<file path="config.mk">
export PLATFORM = asap7
export DESIGN_NAME = ahb_lite_timer
export DESIGN_NICKNAME = d
export VERILOG_FILES = /design/src/rtl/ahb_lite_pkg.sv /design/src/rtl/ahb_lite_slave_if.sv /design/src/rtl/ahb_lite_timer.sv
export SDC_FILE = /design/constraint.sdc
export NUM_CORES = 1
export LEC_CHECK = 0
export BUFFER_PORTS_ARGS = -buffer_cell BUFx4_ASAP7_75t_R
export CORE_MARGIN = 0.75
export CORE_UTILIZATION = 59
export CORNER = BC
export CTS_CLUSTER_DIAMETER = 30
export DETAILED_ROUTE_END_ITERATION = 6
export PLACE_DENSITY = 0.84
export SLEW_MARGIN = 30
export SYNTH_ARGS = -nofsm -noshare
export SYNTH_HDL_FRONTEND = slang
export SYNTH_SLANG_ARGS = --single-unit
</file>
<file path="constraint.sdc">
# times in ps, capacitances in fF
create_clock -name clk -period 380 [get_ports clk]
set_clock_uncertainty 15 [all_clocks]
set_input_delay 38 -clock clk [delete_from_list [all_inputs] [get_ports clk]]
set_output_delay 38 -clock clk [all_outputs]
set_load 0.5 [all_outputs]
</file>
<file path="src/rtl/ahb_lite_pkg.sv">
// Shared AHB-Lite encodings, timer register offsets and byte-lane helper.
package ahb_lite_pkg;

  typedef enum logic [1:0] {
    HTRANS_IDLE   = 2'b00,
    HTRANS_BUSY   = 2'b01,
    HTRANS_NONSEQ = 2'b10,
    HTRANS_SEQ    = 2'b11
  } htrans_e;

  typedef enum logic [2:0] {
    HSIZE_BYTE  = 3'd0,
    HSIZE_HALF  = 3'd1,
    HSIZE_WORD  = 3'd2,
    HSIZE_DWORD = 3'd3
  } hsize_e;

  localparam logic [11:0] TMR_CTRL     = 12'h000;
  localparam logic [11:0] TMR_PRESCALE = 12'h008;
  localparam logic [11:0] TMR_COUNT    = 12'h010;
  localparam logic [11:0] TMR_COMPARE  = 12'h018;
  localparam logic [11:0] TMR_STATUS   = 12'h020;

  localparam int CTRL_EN          = 0;
  localparam int CTRL_IRQ_EN      = 1;
  localparam int CTRL_AUTO_RELOAD = 2;

  // Lanes touched by a transfer; anything reaching past byte 7 (misaligned or
  // oversize) is simply cut off at the top of the dword.
  function automatic logic [7:0] lane_mask(input logic [2:0] size,
                                           input logic [2:0] offset);
    logic [15:0] base;
    case (size)
      3'd0:    base = 16'h0001;
      3'd1:    base = 16'h0003;
      3'd2:    base = 16'h000F;
      default: base = 16'h00FF;
    endcase
    lane_mask = 8'(base << offset);
  endfunction

endpackage

</file>
<file path="src/rtl/ahb_lite_slave_if.sv">
// Generic AHB-Lite slave front end: captures the address phase and presents
// data-phase strobes, register offset and byte-lane mask to the register file.
module ahb_lite_slave_if
  import ahb_lite_pkg::*;
#(
  parameter int HADDR_WIDTH = 32
) (
  input  logic                   clk,
  input  logic                   reset,
  input  logic                   HSEL,
  input  logic                   HREADY,
  input  logic [1:0]             HTRANS,
  input  logic [HADDR_WIDTH-1:0] HADDR,
  input  logic [2:0]             HSIZE,
  input  logic                   HWRITE,
  output logic                   wr_en,
  output logic                   rd_en,
  output logic [11:0]            reg_addr,
  output logic [7:0]             byte_mask
);

  logic        acc;
  logic        valid_p1;
  logic        write_p1;
  logic [11:0] addr_p1;
  logic [2:0]  size_p1;

  // The decoder owns the upper address bits; HTRANS[0] only separates NONSEQ/SEQ.
  logic unused_bits;
  assign unused_bits = ^{HADDR[HADDR_WIDTH-1:12], HTRANS[0]};

  assign acc = HSEL & HREADY & HTRANS[1];

  // Address phase -> data phase register
  always_ff @(posedge clk) begin
    if (reset) begin
      valid_p1 <= 1'b0;
      write_p1 <= 1'b0;
      addr_p1  <= '0;
      size_p1  <= '0;
    end else begin
      valid_p1 <= acc;
      if (acc) begin
        write_p1 <= HWRITE;
        addr_p1  <= HADDR[11:0];
        size_p1  <= HSIZE;
      end
    end
  end

  assign wr_en     = valid_p1 & write_p1;
  assign rd_en     = valid_p1 & ~write_p1;
  assign reg_addr  = addr_p1;
  assign byte_mask = lane_mask(size_p1, addr_p1[2:0]);

endmodule

</file>
<file path="src/rtl/ahb_lite_timer.sv">
// AHB-Lite 64-bit free-running timer with prescaler, compare match,
// auto-reload and a level interrupt.
module ahb_lite_timer
  import ahb_lite_pkg::*;
#(
  parameter int HADDR_WIDTH    = 32,
  parameter int HDATA_WIDTH    = 64,
  parameter int PRESCALE_WIDTH = 16
) (
  input  logic                   clk,
  input  logic                   reset,
  input  logic [HADDR_WIDTH-1:0] HADDR,
  input  logic [1:0]             HTRANS,
  input  logic [2:0]             HSIZE,
  input  logic                   HWRITE,
  input  logic [HDATA_WIDTH-1:0] HWDATA,
  output logic [HDATA_WIDTH-1:0] HRDATA,
  input  logic                   HREADY,
  output logic                   HRESP,
  input  logic                   HSEL,
  output logic                   HREADYOUT,
  output logic                   timer_irq
);

  localparam logic [8:0] IDX_CTRL     = TMR_CTRL[11:3];
  localparam logic [8:0] IDX_PRESCALE = TMR_PRESCALE[11:3];
  localparam logic [8:0] IDX_COUNT    = TMR_COUNT[11:3];
  localparam logic [8:0] IDX_COMPARE  = TMR_COMPARE[11:3];
  localparam logic [8:0] IDX_STATUS   = TMR_STATUS[11:3];

  logic                      wr_en;
  logic                      rd_en;
  logic [11:0]               reg_addr;
  logic [7:0]                byte_mask;

  logic [2:0]                ctrl;
  logic [PRESCALE_WIDTH-1:0] prescale;
  logic [PRESCALE_WIDTH-1:0] pdiv;
  logic [63:0]               count;
  logic [63:0]               compare;
  logic                      match;

  logic                      wr_ctrl, wr_prescale, wr_count, wr_compare, wr_status;
  logic [2:0]                ctrl_wr;
  logic [PRESCALE_WIDTH-1:0] prescale_wr;
  logic [63:0]               count_wr, compare_wr;
  logic                      tick, at_compare, status_clear;

  // Only dword-granular offsets are decoded; the low bits are folded into byte_mask.
  logic unused_bits;
  assign unused_bits = ^reg_addr[2:0];

  function automatic logic [63:0] merge_bytes(input logic [63:0] cur,
                                              input logic [63:0] wdata,
                                              input logic [7:0]  mask);
    logic [63:0] res;
    res = cur;
    for (int b = 0; b < 8; b++) begin
      if (mask[b]) res[8*b +: 8] = wdata[8*b +: 8];
    end
    return res;
  endfunction

  ahb_lite_slave_if #(
    .HADDR_WIDTH(HADDR_WIDTH)
  ) u_if (
    .clk      (clk),
    .reset    (reset),
    .HSEL     (HSEL),
    .HREADY   (HREADY),
    .HTRANS   (HTRANS),
    .HADDR    (HADDR),
    .HSIZE    (HSIZE),
    .HWRITE   (HWRITE),
    .wr_en    (wr_en),
    .rd_en    (rd_en),
    .reg_addr (reg_addr),
    .byte_mask(byte_mask)
  );

  assign wr_ctrl      = wr_en && (reg_addr[11:3] == IDX_CTRL);
  assign wr_prescale  = wr_en && (reg_addr[11:3] == IDX_PRESCALE);
  assign wr_count     = wr_en && (reg_addr[11:3] == IDX_COUNT);
  assign wr_compare   = wr_en && (reg_addr[11:3] == IDX_COMPARE);
  assign wr_status    = wr_en && (reg_addr[11:3] == IDX_STATUS);
  assign status_clear = wr_status && byte_mask[0] && HWDATA[0];

  assign tick       = ctrl[CTRL_EN] && (pdiv == prescale);
  assign at_compare = (count == compare);

  // Byte-merged write values for each register
  always_comb begin
    ctrl_wr     = 3'(merge_bytes({61'd0, ctrl}, HWDATA, byte_mask));
    prescale_wr = PRESCALE_WIDTH'(merge_bytes({{(64-PRESCALE_WIDTH){1'b0}}, prescale},
                                              HWDATA, byte_mask));
    count_wr    = merge_bytes(count, HWDATA, byte_mask);
    compare_wr  = merge_bytes(compare, HWDATA, byte_mask);
  end

  // Software-only configuration registers
  always_ff @(posedge clk) begin
    if (reset) begin
      ctrl     <= '0;
      prescale <= '0;
      compare  <= '0;
    end else begin
      if (wr_ctrl)     ctrl     <= ctrl_wr;
      if (wr_prescale) prescale <= prescale_wr;
      if (wr_compare)  compare  <= compare_wr;
    end
  end

  // Prescaler divider; reconfiguring restarts the current period
  always_ff @(posedge clk) begin
    if (reset)                      pdiv <= '0;
    else if (wr_ctrl || wr_prescale) pdiv <= '0;
    else if (tick)                  pdiv <= '0;
    else if (ctrl[CTRL_EN])         pdiv <= pdiv + PRESCALE_WIDTH'(1);
    else                            pdiv <= '0;
  end

  // Counter; a bus write wins over the tick and drops that increment
  always_ff @(posedge clk) begin
    if (reset)        count <= '0;
    else if (wr_count) count <= count_wr;
    else if (tick) begin
      if (ctrl[CTRL_AUTO_RELOAD] && at_compare) count <= '0;
      else                                      count <= count + 64'd1;
    end
  end

  // Match flag; a fresh hardware match beats a simultaneous W1C
  always_ff @(posedge clk) begin
    if (reset)                   match <= 1'b0;
    else if (tick && at_compare) match <= 1'b1;
    else if (status_clear)       match <= 1'b0;
  end

  // Data-phase read mux from the registered offset
  always_comb begin
    HRDATA = '0;
    if (rd_en) begin
      case (reg_addr[11:3])
        IDX_CTRL:     HRDATA = {61'd0, ctrl};
        IDX_PRESCALE: HRDATA = {{(64-PRESCALE_WIDTH){1'b0}}, prescale};
        IDX_COUNT:    HRDATA = count;
        IDX_COMPARE:  HRDATA = compare;
        IDX_STATUS:   HRDATA = {63'd0, match};
        default:      HRDATA = '0;
      endcase
    end
  end

  assign timer_irq = match & ctrl[CTRL_IRQ_EN];
  assign HREADYOUT = 1'b1;
  assign HRESP     = 1'b0;

endmodule

</file>
# Yosys cells after proc, flatten, opt, wreduce, memory -nomap -nowiden
# Index checks and enable logic that the tools add are counted.
# word_totals
regBits	181
latchBits	0
ram_bits	0
romBits	0
inputBits	106
elab_cells	102
n_memories	0
# classes
n_addsub	2
n_mul	0
n_div	0
n_lt_le_gt_ge	0
eq_ne	16
n_shift	1
mux	16
n_bitwise	7
n_reduce_logical	35
# op_table
op	count
one-hot mux 64 bit (5 select lines)	1
two-way mux 64 bit	4
adder 64 x 1 -> 64 bit (second input constant)	1
== test 64 bit	1
two-way mux 8 bit	8
AND reduction 2 bit	19
one-hot mux 8 bit (3 select lines)	1
== test 9 x 2 -> 1 bit (second input constant)	2
adder 16 x 1 -> 16 bit (second input constant)	1
== test 16 bit	1
!= test 2 bit (second input constant)	8
logical AND 1 bit	10
== test 9 x 1 -> 1 bit (second input constant)	1
== test 9 x 3 -> 1 bit (second input constant)	1
logical NOT 9 bit	1
<< shifter 8 x 3 -> 8 bit	1
bitwise AND 1 bit	5
nonzero test 2 bit	2
OR reduction 4 bit	1
== test 3 x 1 -> 1 bit (second input constant)	1
== test 3 x 2 -> 1 bit (second input constant)	1
logical NOT 3 bit	1
two-way mux 1 bit	2
inverter 1 bit	2
logical OR 1 bit	1

# Logic depth before layout (Yosys ltp)
# Gate-level depths: netlist (run 1).
# logic_depth
word_depth	7
depth_mapped	10
ltp_nobuf	7

# Hierarchy
# From an unflattened synthesis (run 1), not the netlist that was laid out.
# unflattened
hier_cells	1382
area_unflattened_um2	173.079
# modules_own_cells
module	instances	cells_per_inst	area_per_inst_um2
ahb_lite_timer	1	1279	160.059
ahb_lite_slave_if	1	103	13.020

# Least setup slack after synthesis (run 1)
# Ideal clock, no wire load.
# synth_path
path_type	reg2reg
from	register count[3]
to	register count[50]
setup_ps	15.2
t_arrival_ps	267.4
required_ps	349.8
slack_ps	82.5
stages_incl_launch_ff	10
n_path_buf	2
path_cell_list	DFFHQNx1 -> OR5x1 -> OR4x1 -> BUFx3 -> OR2x2 -> BUFx3 -> OR5x1 -> AO221x1 -> NOR2x1 -> OA211x2
# synth_via
elab_chain_len	5
word_cells_on_any_way	6
classes_between	add/sub: 1; eq/ne: 1; mux: 3; reduce/logical: 1
# synth_rtl
element	line_no	source
start: declaration	ahb_lite_timer.sv:39	logic [63:0] count;
start signal: assignment	ahb_lite_timer.sv:125	else if (wr_count) count <= count_wr;
start signal: assignment	ahb_lite_timer.sv:128	else count <= count + 64'd1;
branches (longest 2 deep; another with adder 64 x 1 -> 64 bit)	--	
two-way mux 64 bit *	ahb_lite_timer.sv:127	if (ctrl[CTRL_AUTO_RELOAD] && at_compare) count <= '0;
two-way mux 64 bit *	ahb_lite_timer.sv:126	else if (tick) begin
two-way mux 64 bit *	ahb_lite_timer.sv:125	
# Mark *: on every way between the ends. The select of a mux whose other input is x is not followed.
# A chain may end at the register's enable or synchronous reset.

# Worst setup path in the final report (run 1)
# layout_path
from	register u_if.addr_p1[8], in the netlist u_if.reg_addr[8]
to	output port HRDATA[11]
# layout_via
elab_chain_len	3
word_cells_on_any_way	7
classes_between	eq/ne: 4; mux: 2; reduce/logical: 1
# layout_rtl
element	line_no	source
start: declaration	ahb_lite_slave_if.sv:25	logic [11:0] addr_p1;
start signal: assignment	ahb_lite_slave_if.sv:45	addr_p1 <= HADDR[11:0];
== test 9 x 3 -> 1 bit (tied with other cells)	ahb_lite_timer.sv:143	case (reg_addr[11:3])
one-hot mux 64 bit (5 select lines) *	ahb_lite_timer.sv:143	
two-way mux 64 bit *	ahb_lite_timer.sv:142	if (rd_en) begin
end: declaration	ahb_lite_timer.sv:17	output logic [HDATA_WIDTH-1:0] HRDATA,
# Mark *: on every way between the ends. The rest lies on a longest branch, timed or not.

==> impl_metrics.json, run 1 <==
{
  "timing.critical_path.cells": "AND4x1 > AND3x1 > AND3x1 > BUFx3 > OR3x1 > AND3x2 > OA21x2 > BUFx4",
  "clk_transition_reported_paths_ps": 15,
  "routed_via_density": 8.35,
  "mapped_cells": 1412,
  "chipHeight_um": 18.9,
  "timing_worst_setup_path_type": "reg2out",
  "netSwitchingFraction": 0.251,
  "switchingPower_mw": 0.389,
  "synthArstFlopShare": 0,
  "critical_path_required_ps": 327,
  "number_of_distinct_standard_cells_referenced_by_the_synthesized_netlist": 42,
  "outcome": "finished, final reports clean",
  "place_congestion": 0.605,
  "source_to_sink_clock_delay_at_the_later_pin_of_the_worst_skew_pair_ps": 66,
  "timing.critical_path.arrival_ps": 307,
  "power.leakage_nw": 143,
  "cts-root-to-sink-buffers": 2,
  "rsz0062_at_grt": "no",
  "insertedDiodeCount": 0,
  "vias": 14800,
  "number_of_global_route_vias_before_repair": 13300,
  "totalWireLength_mm": 4.49,
  "m4WireLength_um": 620,
  "maxCapViolCount": 0,
  "highest_count_cells_in_the_layout_ignoring_fill_and_taps": "DFFHQNx1_ASAP7_75t_R, NAND2x1_ASAP7_75t_R, OA211x2_ASAP7_75t_R",
  "crit_path_max_fanout": 16,
  "num_io_pins": 173,
  "max-slew-margin-rel": 0.359,
  "fp.coreArea_sq_um": 300,
  "setup-violations-final": 0,
  "floorplan.initialDensity": 0.594,
  "comb_power_share": 0.103,
  "route.layer.m2.wl_mm": 1.48,
  "path_buf_inv": 2,
  "avgSynthCellArea_sq_um": 0.126,
  "critPathLaunchType": "flop",
  "cts-root-buf": "BUFx4_ASAP7_75t_R",
  "max_freq_ghz": 2.78,
  "post-route-period-util": 0.947,
  "ys_warn_count": 1,
  "clock_power_share": 0.423,
  "critical_path.most_common_cell": "AND3x1_ASAP7_75t_R",
  "count_of_nets_left_with_antenna_violations_after_detail_routing": 0,
  "layout.cells.most_common": "DFFHQNx1_ASAP7_75t_R",
  "vdd_drop_max_v": 0.00335,
  "grt_usage": 0.150,
  "final_layout_size_suffix_gt1_frac": 0.452,
  "wire_length_of_the_first_global_routing_pass_mm": 6.91,
  "grt-ovfl-total": 0,
  "detailedRoute.firstPassIterationCount": 4,
  "rows": 64,
  "tightest_hold_check_type": "in2reg",
  "route.m3.wl_mm": 2.21,
  "worst_setup_path_end_kind": "primary output",
  "first_iter_violations": 323,
  "dieArea_sq_um": 356,
  "flow.area_growth_from_synthesis_pct": 16.6,
  "ctsHtreeMaxLevel": 4,
  "ys_dominant_reg_cell": "DFFHQNx1_ASAP7_75t_R",
  "syn-num-nets": 1518,
  "tritoncts": "done",
  "critical_path.max_stage_delay_ps": 43,
  "hpwlAfterDp_mm": 3.14,
  "preCtsSetupSlack_ps": 66.6,
  "tightestPinTransition_ps": 205,
  "die_x_um": 18.9,
  "p_seq_frac": 0.474,
  "synthesis.area_sq_um": 178,
  "remaining_drc_errors": 0,
  "tritoncts_num_sinks": 181,
  "finalCriticalPeriod_ps": 360,
  "final-max-slew-violation-count": 0,
  "fin_setup_tns_ps": 0,
  "detail_route.wl_per_cell_um": 2.52,
  "critical_path.slowest_cell": "DFFHQNx1_ASAP7_75t_R",
  "finalNetCount": 1743,
  "clock_buffers_created_by_tritoncts": 17,
  "port_buffers": 149,
  "power.density_cell_area_nw_per_um2": 7460,
  "worst_slack_ps": 20.0,
  "cellInternalPower_mw": 1.16,
  "synth_seq_area_share": 0.297,
  "final_hold_viol_count": 0,
  "timing.critical_path.max_delay_family": "simple AND/OR/NAND/NOR gates",
  "postSynthRegisterBits": 181,
  "post-route-util": 0.692,
  "grt_start_max_net_pins": 111
}
stage by stage:
stage | instances | power [mW] | area (sq um) | hold slack (ps)
floorplan | 1412 | 0.830 | 178 | 30.6
finish | 1778 | 1.55 | 207 | 4.23
global route | 1778 | 1.57 | 207 | 3.04
detailed placement | 1582 | 0.877 | 189 | 33.0
global placement | 1582 | 0.876 | 189 | 32.7
CTS | 1777 | 1.54 | 207 | 0.746
flip-flops by register name, summed over array words and instances (netlist names):
signal         cells
prescale          16
u_if.size_p1       3
compare           64
match              1
u_if.write_p1      1
pdiv              16
u_if.valid_p1      1
count             64
u_if.reg_addr     12
ctrl               3
cell usage after synthesis (all sizes together), types with 45 or more instances:
master | number | area, sq um
AOI21 | 64 | 7.46
OR3 | 58 | 5.10
AO21 | 63 | 5.51
OA211 | 172 | 20.1
OA21 | 45 | 4.59
OR4 | 53 | 5.41
INV | 114 | 4.99
BUF | 126 | 9.61
XNOR2 | 86 | 13.8
DFFHQN | 181 | 52.8
NAND2 | 173 | 15.1
path summary, 6_finish.rpt:
kind,start,cells past startpoint,slack (ps),to
setup / recovery,u_if.reg_addr[8],8,20,HRDATA[11]
setup reg to reg,count[3],7,66,count[40]
hold / removal,HWDATA[20],5,4,count[20]
hold reg to reg,pdiv[4],2,33,pdiv[4]
routing by layer:
metal,vias to the layer above,global-route usage,part of all wire
M4,184,0.0378,0.14
M6,0,0,0.00067
M1,5489,-,-
M3,1222,0.308,0.49
M7,-,0,0
M2,7942,0.343,0.33
M5,2,0.0405,0.037
power groups by stage:
stage / combinational [mW] / sequential [mW] / clock [mW]
CTS: 0.157 / 0.733 / 0.651
detailed placement: 0.120 / 0.757 / 0
finish: 0.160 / 0.732 / 0.654
global placement: 0.119 / 0.757 / 0
floorplan: 0.0794 / 0.751 / 0
global route: 0.165 / 0.732 / 0.674
repair_timing:
item | CTS | global route
hold buffers | 163 | 1
endpoints found under the hold margin | 161 | 1
resized for setup | 0 | 1
setup buffers | 0 | 0
setup endpoints to repair | 0 | 10
cells by family after synthesis:
family	count (synthesis)	share of synthesized area
AND/OR/NAND/NOR	462	0.240
AO/OA/AOI/OAI	432	0.295
buffers and inverters	240	0.0821
flip-flops	181	0.297
XOR/XNOR	95	0.0859
other	2	0.000492
worst min-delay path: cells and delay by family:
kind                   cells  cell delay [ps]
buffers and inverters      2               28
AOI/OAI and AO/OA          2               21
and+or+nand+nor            1                8
cell type report:
| class | count | area (sq um) |
|---|---|---|
| clock buffers | 23 | 4.53 |
| clock inverters | 9 | 1.76 |
| fillers | 1436 | 92.1 |
| inverters | 114 | 5.02 |
| multi-input cells | 989 | 110 |
| flip-flops and latches | 181 | 52.8 |
| well taps | 128 | 3.73 |
| tie cells | 2 | 0.0875 |
| repair buffers | 332 | 29.1 |
(Power assumes the default switching activity.)
==> run 2, diff against run 1 <==
--- a/config.mk
+++ b/config.mk
@@ -6,12 +6,14 @@
 export NUM_CORES = 1
 export LEC_CHECK = 0
 export BUFFER_PORTS_ARGS = -buffer_cell BUFx4_ASAP7_75t_R
+export CELL_PAD_IN_SITES_DETAIL_PLACEMENT = 0
+export CELL_PAD_IN_SITES_GLOBAL_PLACEMENT = 1
 export CORE_MARGIN = 0.75
-export CORE_UTILIZATION = 59
+export CORE_UTILIZATION = 47
 export CORNER = BC
 export CTS_CLUSTER_DIAMETER = 30
 export DETAILED_ROUTE_END_ITERATION = 6
-export PLACE_DENSITY = 0.84
+export PLACE_DENSITY = 0.85
 export SLEW_MARGIN = 30
 export SYNTH_ARGS = -nofsm -noshare
 export SYNTH_HDL_FRONTEND = slang
==> impl_metrics.json, run 2 (same netlist as run 1, synthesis figures left out) <==
{
  "m3_usage": 0.264,
  "tritoncts": "done",
  "grt-ovfl-total": 0,
  "wire_length_of_the_first_global_routing_pass_mm": 7.05,
  "cts-root-to-sink-buffers": 2,
  "postCtsSetupBuffers": 0,
  "rsz0062_at_grt": "no",
  "placed_instances": 1594,
  "critPathLaunchType": "flop",
  "finalCriticalPeriod_ps": 356,
  "gr-max-usage-layer": "M2",
  "grt.m2_usage": 0.306,
  "crit_path_max_fanout": 16,
  "stdcell_count": 1803,
  "cts-root-buf": "BUFx4_ASAP7_75t_R",
  "worst_setup_path_end_kind": "primary output",
  "fp.coreArea_sq_um": 373,
  "die_x_um": 20.9,
  "routed_via_density": 8.10,
  "count_of_nets_left_with_antenna_violations_after_detail_routing": 0,
  "rows": 71,
  "clock_buffers_created_by_tritoncts": 17,
  "number_of_global_route_vias_before_repair": 13100,
  "ctsHtreeMaxLevel": 4,
  "grt_usage": 0.128,
  "minimum_setup_slack_among_reg_to_reg_paths_ps": 48,
  "maxCapViolCount": 0,
  "power_mw": 1.62,
  "fin_setup_tns_ps": 0,
  "max-slew-margin-rel": 0.330,
  "tightestPinTransition_ps": 214,
  "power.leakage_nw": 144,
  "flow.area_growth_from_synthesis_pct": 17.2,
  "totalWireLength_mm": 4.66,
  "max_freq_ghz": 2.81,
  "hpwlAfterDp_mm": 3.30,
  "remaining_drc_errors": 0,
  "post-route-period-util": 0.937,
  "tightest_hold_check_type": "in2reg",
  "detailedRoute.firstPassIterationCount": 6,
  "largestRegisters": "compare: 64 flops, count: 64 flops",
  "setup-violations-final": 0,
  "vias": 14600,
  "finalNetCount": 1755,
  "tritoncts_num_sinks": 181,
  "first_iter_violations": 317,
  "floorplan.initialDensity": 0.477,
  "critical_path_required_ps": 327,
  "final_hold_viol_count": 0,
  "layout.cells.most_common": "BUFx2_ASAP7_75t_R",
  "insertedDiodeCount": 0,
  "num_io_pins": 173,
  "timing_worst_setup_path_type": "reg2out",
  "dieArea_sq_um": 439,
  "timing.critical_path.arrival_ps": 303,
  "chipHeight_um": 20.9,
  "grt_util_m4": 0.0220,
  "highest_count_cells_in_the_layout_ignoring_fill_and_taps": "BUFx2_ASAP7_75t_R, DFFHQNx1_ASAP7_75t_R, NAND2x1_ASAP7_75t_R",
  "post_dp_cell_area_sq_um": 189,
  "port_buffers": 149,
  "final_cell_area_sq_um": 208,
  "place_congestion": 0.571,
  "power.density_cell_area_nw_per_um2": 7760,
  "post-route-util": 0.559,
  "vdd_drop_max_v": 0.00448,
  "detail_route.wl_per_cell_um": 2.58,
  "source_to_sink_clock_delay_at_the_later_pin_of_the_worst_skew_pair_ps": 65,
  "final-max-slew-violation-count": 0,
  "clk_transition_reported_paths_ps": 14,
  "outcome": "finished, final reports clean",
  "grt_start_max_net_pins": 111,
  "final_layout_size_suffix_gt1_frac": 0.455
}
run 2: final cells by class:
cell class	count	area (sq um)
Multi-Input combinational cell	989	110
Clock inverter	2	0.175
Tap cell	142	4.14
Timing Repair Buffer	344	29.8
Fill cell	1990	164
Clock buffer	29	5.99
Tie cell	2	0.0875
Inverter	114	5.02
Sequential cell	181	52.8
run 2: routing by layer:
layer  share of wire  wire length (um)
M2              0.38              1770
M5             0.024               111
M3              0.50              2310
M4              0.10               465
M6                 0                 0
M7                 0                 0
run 2: path summary, 6_finish.rpt:
path / from / endpoint / depth (start not counted)
setup reg to reg: u_if.write_p1 / count[21] / 7
hold reg to reg: pdiv[4] / pdiv[4] / 2
hold / removal: HWDATA[30] / count[30] / 5
setup / recovery: u_if.reg_addr[9] / HRDATA[11] / 8
run 2: timing repair:
item	in CTS	in global routing
hold endpoints to repair	162	1
hold buffers	177	1
gates resized for setup	0	1
endpoints found under the setup margin	0	13
run 2: report_power, final:
part | leakage (nW) | internal, mW | switching (mW) | total, mW
Sequential | 29.9 | 0.723 | 0.00788 | 0.731
Combinational | 108 | 0.0851 | 0.0779 | 0.163
Clock | 5.83 | 0.441 | 0.282 | 0.723
run 2: worst max-delay path, cell delays in order (launching register included):
cell and delay, ps:
DFFHQNx1_ASAP7_75t_R 41, AND4x1_ASAP7_75t_R 34, AND3x1_ASAP7_75t_R 22, AND3x1_ASAP7_75t_R 19, BUFx3_ASAP7_75t_R 23, OR3x1_ASAP7_75t_R 17
AND3x2_ASAP7_75t_R 37, OA21x2_ASAP7_75t_R 23, BUFx4_ASAP7_75t_R 17
run 2: stage by stage:
step	hold WS, ps	setup WS, ps
2_1_floorplan	30.6	82.5
3_3_place_gp	32.6	61.6
5_1_grt	0.867	10.7
4_1_cts	0.357	2.96
6_report	5.26	24.1
3_5_place_dp	33.1	61.5
==> run 3, diff against run 2 <==
--- a/config.mk
+++ b/config.mk
@@ -5,11 +5,10 @@
 export SDC_FILE = /design/constraint.sdc
 export NUM_CORES = 1
 export LEC_CHECK = 0
+export ABC_AREA = 1
 export BUFFER_PORTS_ARGS = -buffer_cell BUFx4_ASAP7_75t_R
-export CELL_PAD_IN_SITES_DETAIL_PLACEMENT = 0
-export CELL_PAD_IN_SITES_GLOBAL_PLACEMENT = 1
 export CORE_MARGIN = 0.75
-export CORE_UTILIZATION = 47
+export CORE_UTILIZATION = 60
 export CORNER = BC
 export CTS_CLUSTER_DIAMETER = 30
 export DETAILED_ROUTE_END_ITERATION = 6
==> impl_metrics.json, run 3 <==
{
  "max-slew-margin-rel": 0.506,
  "synth_largest_type_area_fraction": 0.257,
  "tightestPinTransition_ps": 158,
  "ys_dominant_reg_cell": "DFFHQNx1_ASAP7_75t_R",
  "placed_instances": 1962,
  "finalNetCount": 2142,
  "cts-root-buf": "BUFx4_ASAP7_75t_R",
  "synth_seq_area_share": 0.257,
  "finalCriticalPeriod_ps": 368,
  "highest_count_cells_in_the_layout_ignoring_fill_and_taps": "NAND2x1_ASAP7_75t_R, INVx1_ASAP7_75t_R, BUFx2_ASAP7_75t_R",
  "num_io_pins": 173,
  "avgSynthCellArea_sq_um": 0.118,
  "critPathLaunchType": "flop",
  "flow.area_growth_from_synthesis_pct": 16.7,
  "chipHeight_um": 20.0,
  "synthArstFlopShare": 0,
  "synthesis.area_sq_um": 206,
  "grt-ovfl-total": 0,
  "stdcell_count": 2184,
  "rows": 68,
  "synth_top_area_cell": "DFFHQNx1_ASAP7_75t_R",
  "grt_start_max_net_pins": 67,
  "grt_usage": 0.142,
  "tritoncts": "done",
  "fin_setup_tns_ps": 0,
  "tightest_hold_check_type": "in2reg",
  "ctsHtreeMaxLevel": 4,
  "post-route-util": 0.707,
  "timing_worst_setup_path_type": "reg2out",
  "dieArea_sq_um": 400,
  "post_dp_cell_area_sq_um": 218,
  "hpwlAfterDp_mm": 3.44,
  "detail_route.wl_per_cell_um": 2.17,
  "fp.coreArea_sq_um": 339,
  "vias": 15800,
  "power.leakage_nw": 162,
  "synth.most_common_cell": "NAND2x1_ASAP7_75t_R",
  "routed_via_density": 7.24,
  "first_iter_violations": 185,
  "largestRegisters": "compare: 64 flops, count: 64 flops",
  "die_x_um": 20.0,
  "floorplan.initialDensity": 0.606,
  "outcome": "finished, final reports clean",
  "vdd_drop_max_v": 0.00437,
  "minimum_setup_slack_among_reg_to_reg_paths_ps": 47,
  "totalWireLength_mm": 4.75,
  "clock_buffers_created_by_tritoncts": 17,
  "ys_warn_count": 1,
  "syn-num-nets": 1853,
  "rsz0062_at_grt": "no",
  "layout.cells.most_common": "NAND2x1_ASAP7_75t_R",
  "power.density_cell_area_nw_per_um2": 7160,
  "mapped_cells": 1747,
  "setup-violations-final": 0,
  "synth.top_cells.by_area": "DFFHQNx1_ASAP7_75t_R, NAND2x1_ASAP7_75t_R, AOI21x1_ASAP7_75t_R",
  "number_of_global_route_vias_before_repair": 14900,
  "worst_setup_path_end_kind": "primary output",
  "crit_path_max_fanout": 26,
  "detailedRoute.firstPassIterationCount": 4,
  "maxCapViolCount": 0,
  "source_to_sink_clock_delay_at_the_later_pin_of_the_worst_skew_pair_ps": 69,
  "final_cell_area_sq_um": 240,
  "final-max-slew-violation-count": 0,
  "max_freq_ghz": 2.72,
  "place_congestion": 0.592,
  "post-route-period-util": 0.968,
  "clk_transition_reported_paths_ps": 18,
  "remaining_drc_errors": 0,
  "tritoncts_num_sinks": 181,
  "final_hold_viol_count": 0,
  "cts-root-to-sink-buffers": 2,
  "insertedDiodeCount": 0,
  "wire_length_of_the_first_global_routing_pass_mm": 7.42,
  "timing.critical_path.arrival_ps": 315,
  "count_of_nets_left_with_antenna_violations_after_detail_routing": 0,
  "postSynthRegisterBits": 181,
  "critical_path_required_ps": 327,
  "number_of_distinct_standard_cells_referenced_by_the_synthesized_netlist": 37,
  "final_layout_size_suffix_gt1_frac": 0.364,
  "port_buffers": 149,
  "synthTopCellsByCount": "NAND2x1_ASAP7_75t_R, INVx1_ASAP7_75t_R, DFFHQNx1_ASAP7_75t_R, NOR2x1_ASAP7_75t_R, AOI21x1_ASAP7_75t_R"
}
-- run 3: cell count changes after synthesis, sizes merged, moves of 35 or more --
cell | previous run | this run
OA211 | 172 | 40
OAI21 | 16 | 104
BUF | 126 | 86
OR3 | 58 | 2
AND2 | 27 | 115
NOR2 | 38 | 179
AOI22 | 3 | 38
AOI221 | 38 | 0
NAND2 | 173 | 301
INV | 114 | 232
XOR2 | 9 | 61
AOI21 | 64 | 142
-- run 3: metal layers --
layer,vias up,wire (um),track usage
M1,6165,-,-
M2,8563,1620,0.313
M3,950,2540,0.317
M4,131,485,0.0274
M5,0,99,0.0261
M6,0,0,0
M7,-,0,0
-- run 3: worst paths after layout --
check                    from     endpoint  depth (start not counted)
max          u_if.reg_addr[5]   HRDATA[42]                          8
min                 HWDATA[6]   compare[6]                          4
max reg2reg  u_if.reg_addr[5]    count[39]                          8
min reg2reg       compare[63]  compare[63]                          1
-- run 3: kinds of logic after synthesis --
family	synth area share
flops	0.257
simple gates	0.304
compound gates	0.247
buf+inv	0.0911
other cells	0.000426
xor+xnor	0.101
-- run 3: critical path, stage by stage (launching register included) --
cell and delay, ps:
DFFHQNx1_ASAP7_75t_R 48, AND2x2_ASAP7_75t_R 23, AND3x4_ASAP7_75t_R 20, NAND3x2_ASAP7_75t_R 31, INVx4_ASAP7_75t_R 27, BUFx6f_ASAP7_75t_R 31
AO22x1_ASAP7_75t_R 26, AND2x2_ASAP7_75t_R 15, BUFx4_ASAP7_75t_R 18
-- run 3: area by class of cell --
| class | count | area, sq um |
|---|---|---|
| clock inverter | 7 | 1.68 |
| tie | 2 | 0.0875 |
| timing repair buffer | 356 | 31.0 |
| sequential | 181 | 52.8 |
| fill | 1658 | 99.2 |
| clock buffer | 24 | 6.11 |
| inverter | 232 | 10.2 |
| tap | 136 | 3.97 |
| multi-input combinational | 1246 | 134 |
-- run 3: power breakdown --
part	leakage, nW	internal (mW)	switching [mW]
registers	29.8	0.723	0.00647
clock network	6.78	0.484	0.321
logic	125	0.0898	0.0917
total	162	1.30	0.420
-- run 3: repair_timing --
| item | 4_1_cts | 5_1_grt |
|---|---|---|
| setup buffers | 0 | 3 |
| endpoints found under the setup margin | 0 | 46 |
| hold endpoints to repair | 162 | 10 |
| resized for setup | 0 | 2 |
| hold buffers | 178 | 10 |
-- run 3: metrics by stage --
stage                     hold WS [ps]  setup slack [ps]  power, mW
after floorplan                   23.7               124      0.844
after global placement            24.9              65.4      0.890
after detailed placement          25.1              62.6      0.891
after CTS                     0.000368             0.396       1.71
after global routing            0.0159              3.04       1.74
final                            0.773              12.1       1.72
